File: src/rtl/pattern_timer_pkg.sv
// Shared types and constants for the pattern-triggered delay timer.
// Provides the controller state enum, the start code and default timing.
package pattern_timer_pkg;

    typedef enum logic [1:0] {
        SEARCH,
        SHIFT,
        COUNT,
        DONE
    } pt_state_t;

    localparam logic [3:0] PT_START_CODE = 4'b1101;

    localparam int PT_CYCLES_PER_UNIT = 1000;

endpackage

File: src/rtl/start_code_detect.sv
// Overlapping start-code detector for the serial configuration stream.
// Ports: clk, clear (sync history wipe), enable (sample data), data, hit.
module start_code_detect
    import pattern_timer_pkg::*;
(
    input  logic clk,
    input  logic clear,
    input  logic enable,
    input  logic data,
    output logic hit
);

    // Last three sampled bits; a cleared history of zeros can never
    // complete a code, so a fresh code needs four new bits.
    logic [2:0] hist;

    always_ff @(posedge clk) begin
        if (clear) begin
            hist <= 3'b000;
        end else if (enable) begin
            hist <= {hist[1:0], data};
        end
    end

    // Combinational so the edge sampling the final bit acts on it.
    assign hit = enable && !clear
              && ({hist, data} == PT_START_CODE);

endmodule

File: src/rtl/pattern_timer_ctrl.sv
// Pattern-triggered delay timer: find 1101, shift in a delay, count it out.
// Ports: clk, reset_n (sync, active-low), data, ack, shift_ena, counting,
// done, count; abort exists only when PATTERN_TIMER_ABORT_EN is defined.
module pattern_timer_ctrl
    import pattern_timer_pkg::*;
#(
    parameter int CYCLES_PER_UNIT = PT_CYCLES_PER_UNIT,
    parameter int DELAY_W         = 4
) (
    input  logic               clk,
    input  logic               reset_n,
    input  logic               data,
    input  logic               ack,
    output logic               shift_ena,
    output logic               counting,
    output logic               done,
    output logic [DELAY_W-1:0] count
`ifdef PATTERN_TIMER_ABORT_EN
    ,
    input  logic               abort
`endif
);

    localparam int CW = $clog2(CYCLES_PER_UNIT);
    localparam int BW = (DELAY_W > 1) ? $clog2(DELAY_W) : 1;

    localparam logic [CW-1:0] CYC_LOAD = CW'(CYCLES_PER_UNIT - 1);
    localparam logic [BW-1:0] BIT_LAST = BW'(DELAY_W - 1);

    pt_state_t     state;
    pt_state_t     state_next;
    logic [BW-1:0] bit_cnt;
    logic [CW-1:0] cyc_cnt;
    logic          abort_act;
    logic          det_clear;
    logic          hit;

`ifdef PATTERN_TIMER_ABORT_EN
    assign abort_act = abort && (state != SEARCH);
`else
    assign abort_act = 1'b0;
`endif

    // History is wiped on every path back into SEARCH.
    assign det_clear = !reset_n
                    || ((state == DONE) && ack)
                    || abort_act;

    start_code_detect u_detect (
        .clk    (clk),
        .clear  (det_clear),
        .enable (state == SEARCH),
        .data   (data),
        .hit    (hit)
    );

    always_ff @(posedge clk) begin
        if (!reset_n) begin
            state <= SEARCH;
        end else begin
            state <= state_next;
        end
    end

    always_comb begin
        state_next = state;
        shift_ena  = 1'b0;
        counting   = 1'b0;
        done       = 1'b0;
        case (state)
            SEARCH: begin
                if (hit) state_next = SHIFT;
            end
            SHIFT: begin
                shift_ena = 1'b1;
                if (bit_cnt == BIT_LAST) state_next = COUNT;
            end
            COUNT: begin
                counting = 1'b1;
                if (cyc_cnt == '0 && count == '0) begin
                    state_next = DONE;
                end
            end
            DONE: begin
                done = 1'b1;
                if (ack) state_next = SEARCH;
            end
            default: state_next = SEARCH;
        endcase
        if (abort_act) state_next = SEARCH;
    end

    always_ff @(posedge clk) begin
        if (!reset_n) begin
            bit_cnt <= '0;
            cyc_cnt <= '0;
            count   <= '0;
        end else if (abort_act) begin
            bit_cnt <= '0;
            cyc_cnt <= '0;
            count   <= '0;
        end else begin
            case (state)
                SEARCH: begin
                    bit_cnt <= '0;
                end
                SHIFT: begin
                    count   <= {count[DELAY_W-2:0], data};
                    bit_cnt <= bit_cnt + BW'(1);
                    if (bit_cnt == BIT_LAST) cyc_cnt <= CYC_LOAD;
                end
                COUNT: begin
                    // One whole unit elapses per full cycle-counter sweep.
                    if (cyc_cnt != '0) begin
                        cyc_cnt <= cyc_cnt - CW'(1);
                    end else if (count != '0) begin
                        count   <= count - DELAY_W'(1);
                        cyc_cnt <= CYC_LOAD;
                    end
                end
                default: ;
            endcase
        end
    end

endmodule

File: config.mk
export PLATFORM = ihp-sg13g2
export DESIGN_NAME = pattern_timer_ctrl
export DESIGN_NICKNAME = d
export VERILOG_FILES = /design/src/rtl/pattern_timer_pkg.sv /design/src/rtl/start_code_detect.sv /design/src/rtl/pattern_timer_ctrl.sv
export SDC_FILE = /design/constraint.sdc
export NUM_CORES = 1
export LEC_CHECK = 0
export BUFFER_PORTS_ARGS = -buffer_cell sg13g2_buf_2
export CAP_MARGIN = 5
export CORE_AREA = 24 24 87 90
export CTS_BUF_LIST = sg13g2_buf_16
export DETAILED_ROUTE_END_ITERATION = 12
export DIE_AREA = 0 0 111 114
export GPL_TIMING_DRIVEN = 0
export HOLD_SLACK_MARGIN = 0.1
export PLACE_DENSITY = 0.88
export SYNTH_ARGS = -nofsm -noshare
export SYNTH_HDL_FRONTEND = slang
export SYNTH_SLANG_ARGS = --single-unit
export TNS_END_PERCENT = 30
File: constraint.sdc
create_clock -name clk -period 1.6 [get_ports clk]
set_clock_uncertainty 0.15 [all_clocks]
set_input_delay 0.16 -clock clk [delete_from_list [all_inputs] [get_ports clk]]
set_output_delay 0.16 -clock clk [all_outputs]
set_load 0.1 [all_outputs]
==> results.json, run 1 <==
{
  "start_util": 0.5902,
  "wl_metal2_mm": 2.384,
  "clock_path_buffers": 2,
  "r2r_cells": 9,
  "core_um2": 3803,
  "path_clk_slew_ps": 20,
  "antenna_found_initial": 0,
  "grt.overflow.total": 0,
  "grt_max_degree": 9,
  "yosys.cell_types.count": 29,
  "antenna_left": 0,
  "cp_common_cell": "buf_4",
  "first_iter_violations": 161,
  "route.detailed.drc": 0,
  "first_pass_iters": 4,
  "cts_buffers": 5,
  "vias": 1230,
  "holdWs_ps": 154.4,
  "row_count": 16,
  "grt_usage": 0.04971,
  "rrSetupSlack_ps": 70,
  "io_buffers": 9,
  "drive_gt1_frac": 0.1624,
  "r2r_start": "state[0]$_SDFFE_PN0P_",
  "period_share": 0.9584,
  "min-delay-start": "ack",
  "setup_tns_ps": 0,
  "cts_tree": "built",
  "wire_per_inst_um": 22.12,
  "preCtsSetupSlack_ps": -7.067,
  "clock-root-buffer": "buf_16",
  "cp_cell_sequence": "buf_4 > buf_1 > nand2b_2 > or2_1 > a22oi_1 > buf_4 > buf_2 > a21oi_1 > nor3_1",
  "clock-sinks": 21,
  "finalWorstSetupSlack_ps": 66.48,
  "wl_metal4_um": 266,
  "cpMaxStageDelayCell": "dfrbpq_1",
  "relSlewSlack": 0.8978,
  "layout.nets": 200,
  "fanout_violations": 0,
  "tap_cells": 0,
  "die_w_um": 111,
  "clock_latency_ps": 130,
  "synth_seq_cells": 21,
  "required_ps": 1450,
  "startpoint_type": "register",
  "die_h_um": 114,
  "mostFrequentLayoutCells": "dfrbpq_1, tiehi, nand2_1, o21ai_1, inv_1",
  "status": "complete, no violations",
  "final_hold_viol_count": 0,
  "syn-cell-area_um2": 2244,
  "cap_violations": 0,
  "hold-path-cell-count": 4,
  "critPathArrivalTime_ps": 1380,
  "synth.yosys.seq_area_share": 0.4584,
  "viasPerCell": 6.244,
  "avgSynthCellArea_um2": 15.27,
  "antenna_cells": 0,
  "cpPeakStageDelay_ps": 170,
  "hold_path_end": "state[0]$_SDFFE_PN0P_",
  "synth_cells": 147,
  "area_growth_pct": 26.19,
  "dp_hpwl_mm": 3.296,
  "fmax_ghz": 0.6521,
  "crit_path_end_kind": "register",
  "htreeDepth": 2,
  "ioPinCount": 11,
  "wl_metal3_mm": 1.706,
  "hp-class": "input pin to register",
  "worst_pin_slew_ps": 256.2,
  "nFillCells": 166,
  "routed_wl_mm": 4.357,
  "grt_pass1_vias": 1143,
  "cp_max_fo": 8,
  "setup_viol": 0,
  "r2r-end": "cyc_cnt[1]$_SDFFE_PN0P_",
  "dieArea_um2": 12650,
  "ys_warn_count": 1,
  "vdd_drop_max_v": 0.004512,
  "slew_viol_final": 0,
  "p_per_area_nw_per_um2": 487.8,
  "grt_pass1_wl_mm": 7.164,
  "crit_type": "register to register",
  "finalCriticalPeriod_ps": 1534,
  "power_leakage_nw": 80.75,
  "gp_congestion": 0.4893
}
[routing by layer]
layer   vias to the layer above  global-route usage  share of wire
Metal1                      613                   -              -
Metal2                      552              0.1381           0.55
Metal3                       65             0.06962           0.39
Metal4                        0           0.0007713          0.061
Metal5                        -                   0              0
[per-stage QoR]
| step | power [mW] | instance area [um^2] | util | std cells |
|---|---|---|---|---|
| floorplan | 0.7380 | 2390 | - | 167 |
| global placement | 0.7435 | 2471 | 0.6498 | 176 |
| global route | 1.411 | 2832 | 0.7448 | 197 |
| CTS | 1.382 | 2800 | 0.7362 | 193 |
| finish | 1.382 | 2832 | 0.7448 | 197 |
| detailed placement | 0.7466 | 2522 | 0.6632 | 183 |
[sequential cells by signal, indices dropped and copies added (netlist names)]
register,cells
u_detect.hist,3
count,4
bit_cnt,2
cyc_cnt,10
state,2
[cell usage after synthesis]
master | n | area (um^2)
nand2b_2 | 2 | 29.03
a21oi_1 | 10 | 90.72
nor4_1 | 4 | 43.55
a22oi_1 | 5 | 54.24
a221oi_1 | 5 | 72.58
buf_4 | 3 | 43.55
or2_1 | 3 | 27.22
nor4_2 | 2 | 43.55
a21o_1 | 1 | 12.70
nand3_1 | 3 | 27.22
nand2b_1 | 2 | 18.14
nor3_2 | 2 | 32.66
nor3_1 | 6 | 54.43
nand2_1 | 18 | 130.6
mux2_1 | 3 | 54.43
dfrbpq_1 | 21 | 1029
inv_2 | 1 | 7.258
and2_1 | 3 | 27.22
or3_1 | 1 | 12.70
inv_1 | 11 | 59.88
a21oi_2 | 2 | 29.03
and3_1 | 2 | 25.40
nor2_1 | 11 | 79.83
tiehi | 1 | 7.258
and2_2 | 1 | 10.89
buf_1 | 3 | 21.77
o21ai_1 | 18 | 163.3
or4_1 | 1 | 14.52
nand2_2 | 2 | 21.77
[where the power goes]
group          total (mW)  switching, mW  internal (mW)
sequential          0.718        0.00205          0.716
combinational      0.0287         0.0193        0.00934
clock               0.635          0.175          0.460
total                1.38          0.196           1.19
[timing repair]
action,CTS,global route
setup buffers,0,4
resized for setup,1,2
endpoints found under the setup margin,2,9
endpoints found under the hold margin,3,0
hold buffers,2,0
[worst max path at each step]
stage / slack [ps] / from / cells after the start / endpoint
CTS: 50 / state[0]$_SDFFE_PN0P_ / 9 / cyc_cnt[1]$_SDFFE_PN0P_
finish: 70 / state[0]$_SDFFE_PN0P_ / 9 / cyc_cnt[1]$_SDFFE_PN0P_
global placement: 290 / cyc_cnt[0]$_SDFFE_PN0P_ / 5 / count[0]$_SDFFE_PN0P_
detailed placement: -7 / state[0]$_SDFFE_PN0P_ / 9 / cyc_cnt[1]$_SDFFE_PN0P_
floorplan: 200 / count[1]$_SDFFE_PN0P_ / 6 / cyc_cnt[1]$_SDFFE_PN0P_
global route: -50 / state[0]$_SDFFE_PN0P_ / 9 / cyc_cnt[9]$_SDFFE_PN0P_
[logic make-up (layout without fill, tap and decap cells)]
family	count (synthesis)	count (layout)	synth area share
simple gates	63	63	0.2668
mux	3	3	0.02425
compound gates	41	41	0.1883
other cells	1	21	0.003234
flops	21	21	0.4584
buf+inv	18	48	0.05902
[critical path, delay by kind of cell, from the launching register on]
family / cells / cell delay (ps)
flip-flops: 1 / 170
AND/OR/NAND/NOR: 3 / 370
buffers and inverters: 4 / 500
AO/OA/AOI/OAI: 2 / 210
[area by class of cell]
| cell class | instances | area, um^2 | area share |
|---|---|---|---|
| Multi-Input combinational cell | 107 | 1076 | 0.3799 |
| Sequential cell | 21 | 1029 | 0.3632 |
| Clock buffer | 5 | 226.8 | 0.08008 |
| Timing Repair Buffer | 22 | 199.6 | 0.07047 |
| Tie cell | 21 | 152.4 | 0.05381 |
| Inverter | 12 | 67.13 | 0.02370 |
| Buffer | 6 | 65.32 | 0.02306 |
| Clock inverter | 3 | 16.33 | 0.005766 |
Note: power is estimated with default switching activity, not from simulation.
==> inputs of run 2 (changes only) <==
Clock period 1.6 ns to 1.5 ns, I/O delays scaled along.
==> run 2 against run 1 <==
  * Highest routed layer is now Metal5
  * Critical path depth is 2 lower
  * Critical path type unchanged
  * First-iteration DRC count down 1.9%
  * Worst setup slack better by 6.8 ps
  * Sequential power increased by 6.7%
==> results.json, run 2 (synthesized netlist as in run 1, its figures left out) <==
{
  "core_um2": 3803,
  "largestRegisters": "cyc_cnt (10), count (4), u_detect.hist (3)",
  "nFillCells": 163,
  "final_area_um2": 2823,
  "cap_violations": 0,
  "clock_path_buffers": 2,
  "period_share": 0.9511,
  "tap_cells": 0,
  "startpoint_type": "register",
  "dieArea_um2": 12650,
  "cts_buffers": 5,
  "crit_type": "register to register",
  "largest_register_ffs": 10,
  "htreeDepth": 2,
  "finalCriticalPeriod_ps": 1427,
  "vias": 1190,
  "dp_hpwl_mm": 3.296,
  "cp_max_fo": 8,
  "power_leakage_nw": 81.83,
  "fmax_ghz": 0.7009,
  "row_count": 16,
  "worst_pin_slew_ps": 257.9,
  "slew_viol_final": 0,
  "p_total_mw": 1.470,
  "placed_area_um2": 2522,
  "setup_viol": 0,
  "cts_tree": "built",
  "path_clk_slew_ps": 20,
  "cpMaxStageDelayCell": "nor4_2",
  "grt_usage": 0.05053,
  "die_w_um": 111,
  "ioPinCount": 11,
  "first_iter_violations": 158,
  "viasPerCell": 6.103,
  "cpPeakStageDelay_ps": 280,
  "clock-root-buffer": "buf_16",
  "worst-path-buf-inv": 2,
  "status": "complete, no violations",
  "antenna_cells": 0,
  "grt-busiest-layer": "Metal2",
  "grtUsagemetal4": 0.0007713,
  "holdWs_ps": 147.6,
  "routed_wl_mm": 4.306,
  "cp_top_family": "simple AND/OR/NAND/NOR gates",
  "critPathArrivalTime_ps": 1290,
  "regMostFlops": "cyc_cnt",
  "area_growth_pct": 25.79,
  "grt_pass1_vias": 1161,
  "final_hold_viol_count": 0,
  "p_per_area_nw_per_um2": 520.8,
  "relSlewSlack": 0.8971,
  "grt.overflow.total": 0,
  "regArea_um2": 1029,
  "vdd_drop_max_v": 0.004792,
  "grt_max_degree": 9,
  "hp-class": "input pin to register",
  "cp_cell_sequence": "nor4_2 > and2_2 > a22oi_1 > buf_4 > buf_2 > a21oi_1 > nor3_1",
  "fanout_violations": 0,
  "gp_congestion": 0.4893,
  "crit_path_end_kind": "register",
  "clock-sinks": 21,
  "grt_util_metal2": 0.1404,
  "rsz0062_at_grt": "no",
  "mostFrequentLayoutCells": "dfrbpq_1, tiehi, nand2_1, o21ai_1, inv_1",
  "layout.nets": 198,
  "required_ps": 1360,
  "drive_gt1_frac": 0.1692,
  "multiInputGateArea_um2": 1081,
  "grt_pass1_wl_mm": 7.293,
  "route.detailed.drc": 0,
  "wire_per_inst_um": 22.08,
  "antenna_left": 0,
  "die_h_um": 114,
  "io_buffers": 9,
  "antenna_found_initial": 0,
  "use_metal3": 0.07076,
  "first_pass_iters": 4,
  "clock_latency_ps": 130,
  "start_util": 0.5902
}
-- run 2: cell count changes in the layout (fill, tap and decap cells not counted), sizes merged --
cell	delta
buf	-2
-- run 2: worst paths after layout --
check,from,to,slack (ps),cells after the start
worst max register to register,cyc_cnt[0]$_SDFFE_PN0P_,cyc_cnt[1]$_SDFFE_PN0P_,70,7
worst min-delay path,ack,state[0]$_SDFFE_PN0P_,150,4
worst max-delay path,cyc_cnt[0]$_SDFFE_PN0P_,cyc_cnt[1]$_SDFFE_PN0P_,70,7
worst min register to register,u_detect.hist[2]$_SDFFE_PP0P_,u_detect.hist[2]$_SDFFE_PP0P_,170,2
-- run 2: final cells by class --
type / count / area share
plain buffers: 6 / 0.02314
clock buffers: 5 / 0.08033
clock inverters: 3 / 0.005784
inverters: 12 / 0.02378
multi-input cells: 107 / 0.3830
flip-flops and latches: 21 / 0.3644
tie cells: 21 / 0.05398
repair buffers: 20 / 0.06555
-- run 2: where the power goes --
part,switching (mW),internal (mW)
logic,0.0203,0.00970
registers,0.00230,0.764
clock network,0.184,0.491
-- run 2: timing repair --
| action | CTS | global route |
|---|---|---|
| gates resized for setup | 2 | 2 |
| hold buffers | 2 | 0 |
| endpoints found under the hold margin | 4 | 0 |
| setup endpoints to repair | 9 | 8 |
| setup buffers | 2 | 0 |
-- run 2: per-stage QoR --
stage	instances	worst slack (ps)	TNS (ps)	utilization
after global placement	176	186.2	0	0.6498
after CTS	195	35.72	0	0.7405
after floorplan	167	96.03	0	-
after detailed placement	183	-107.1	-346.1	0.6632
final	195	73.29	0	0.7424
after global routing	195	0.3165	0	0.7424
-- run 2: tightest hold or removal path, delay by kind of cell --
kind | cells | cell delay (ps)
AO/OA/AOI/OAI | 2 | 120
buffers and inverters | 1 | 60
AND/OR/NAND/NOR | 1 | 50
-- run 2: per-layer routing --
layer | wire [um] | up-vias
Metal1 | - | 606
Metal2 | 2335 | 526
Metal3 | 1715 | 56
Metal4 | 245 | 2
Metal5 | 10 | -
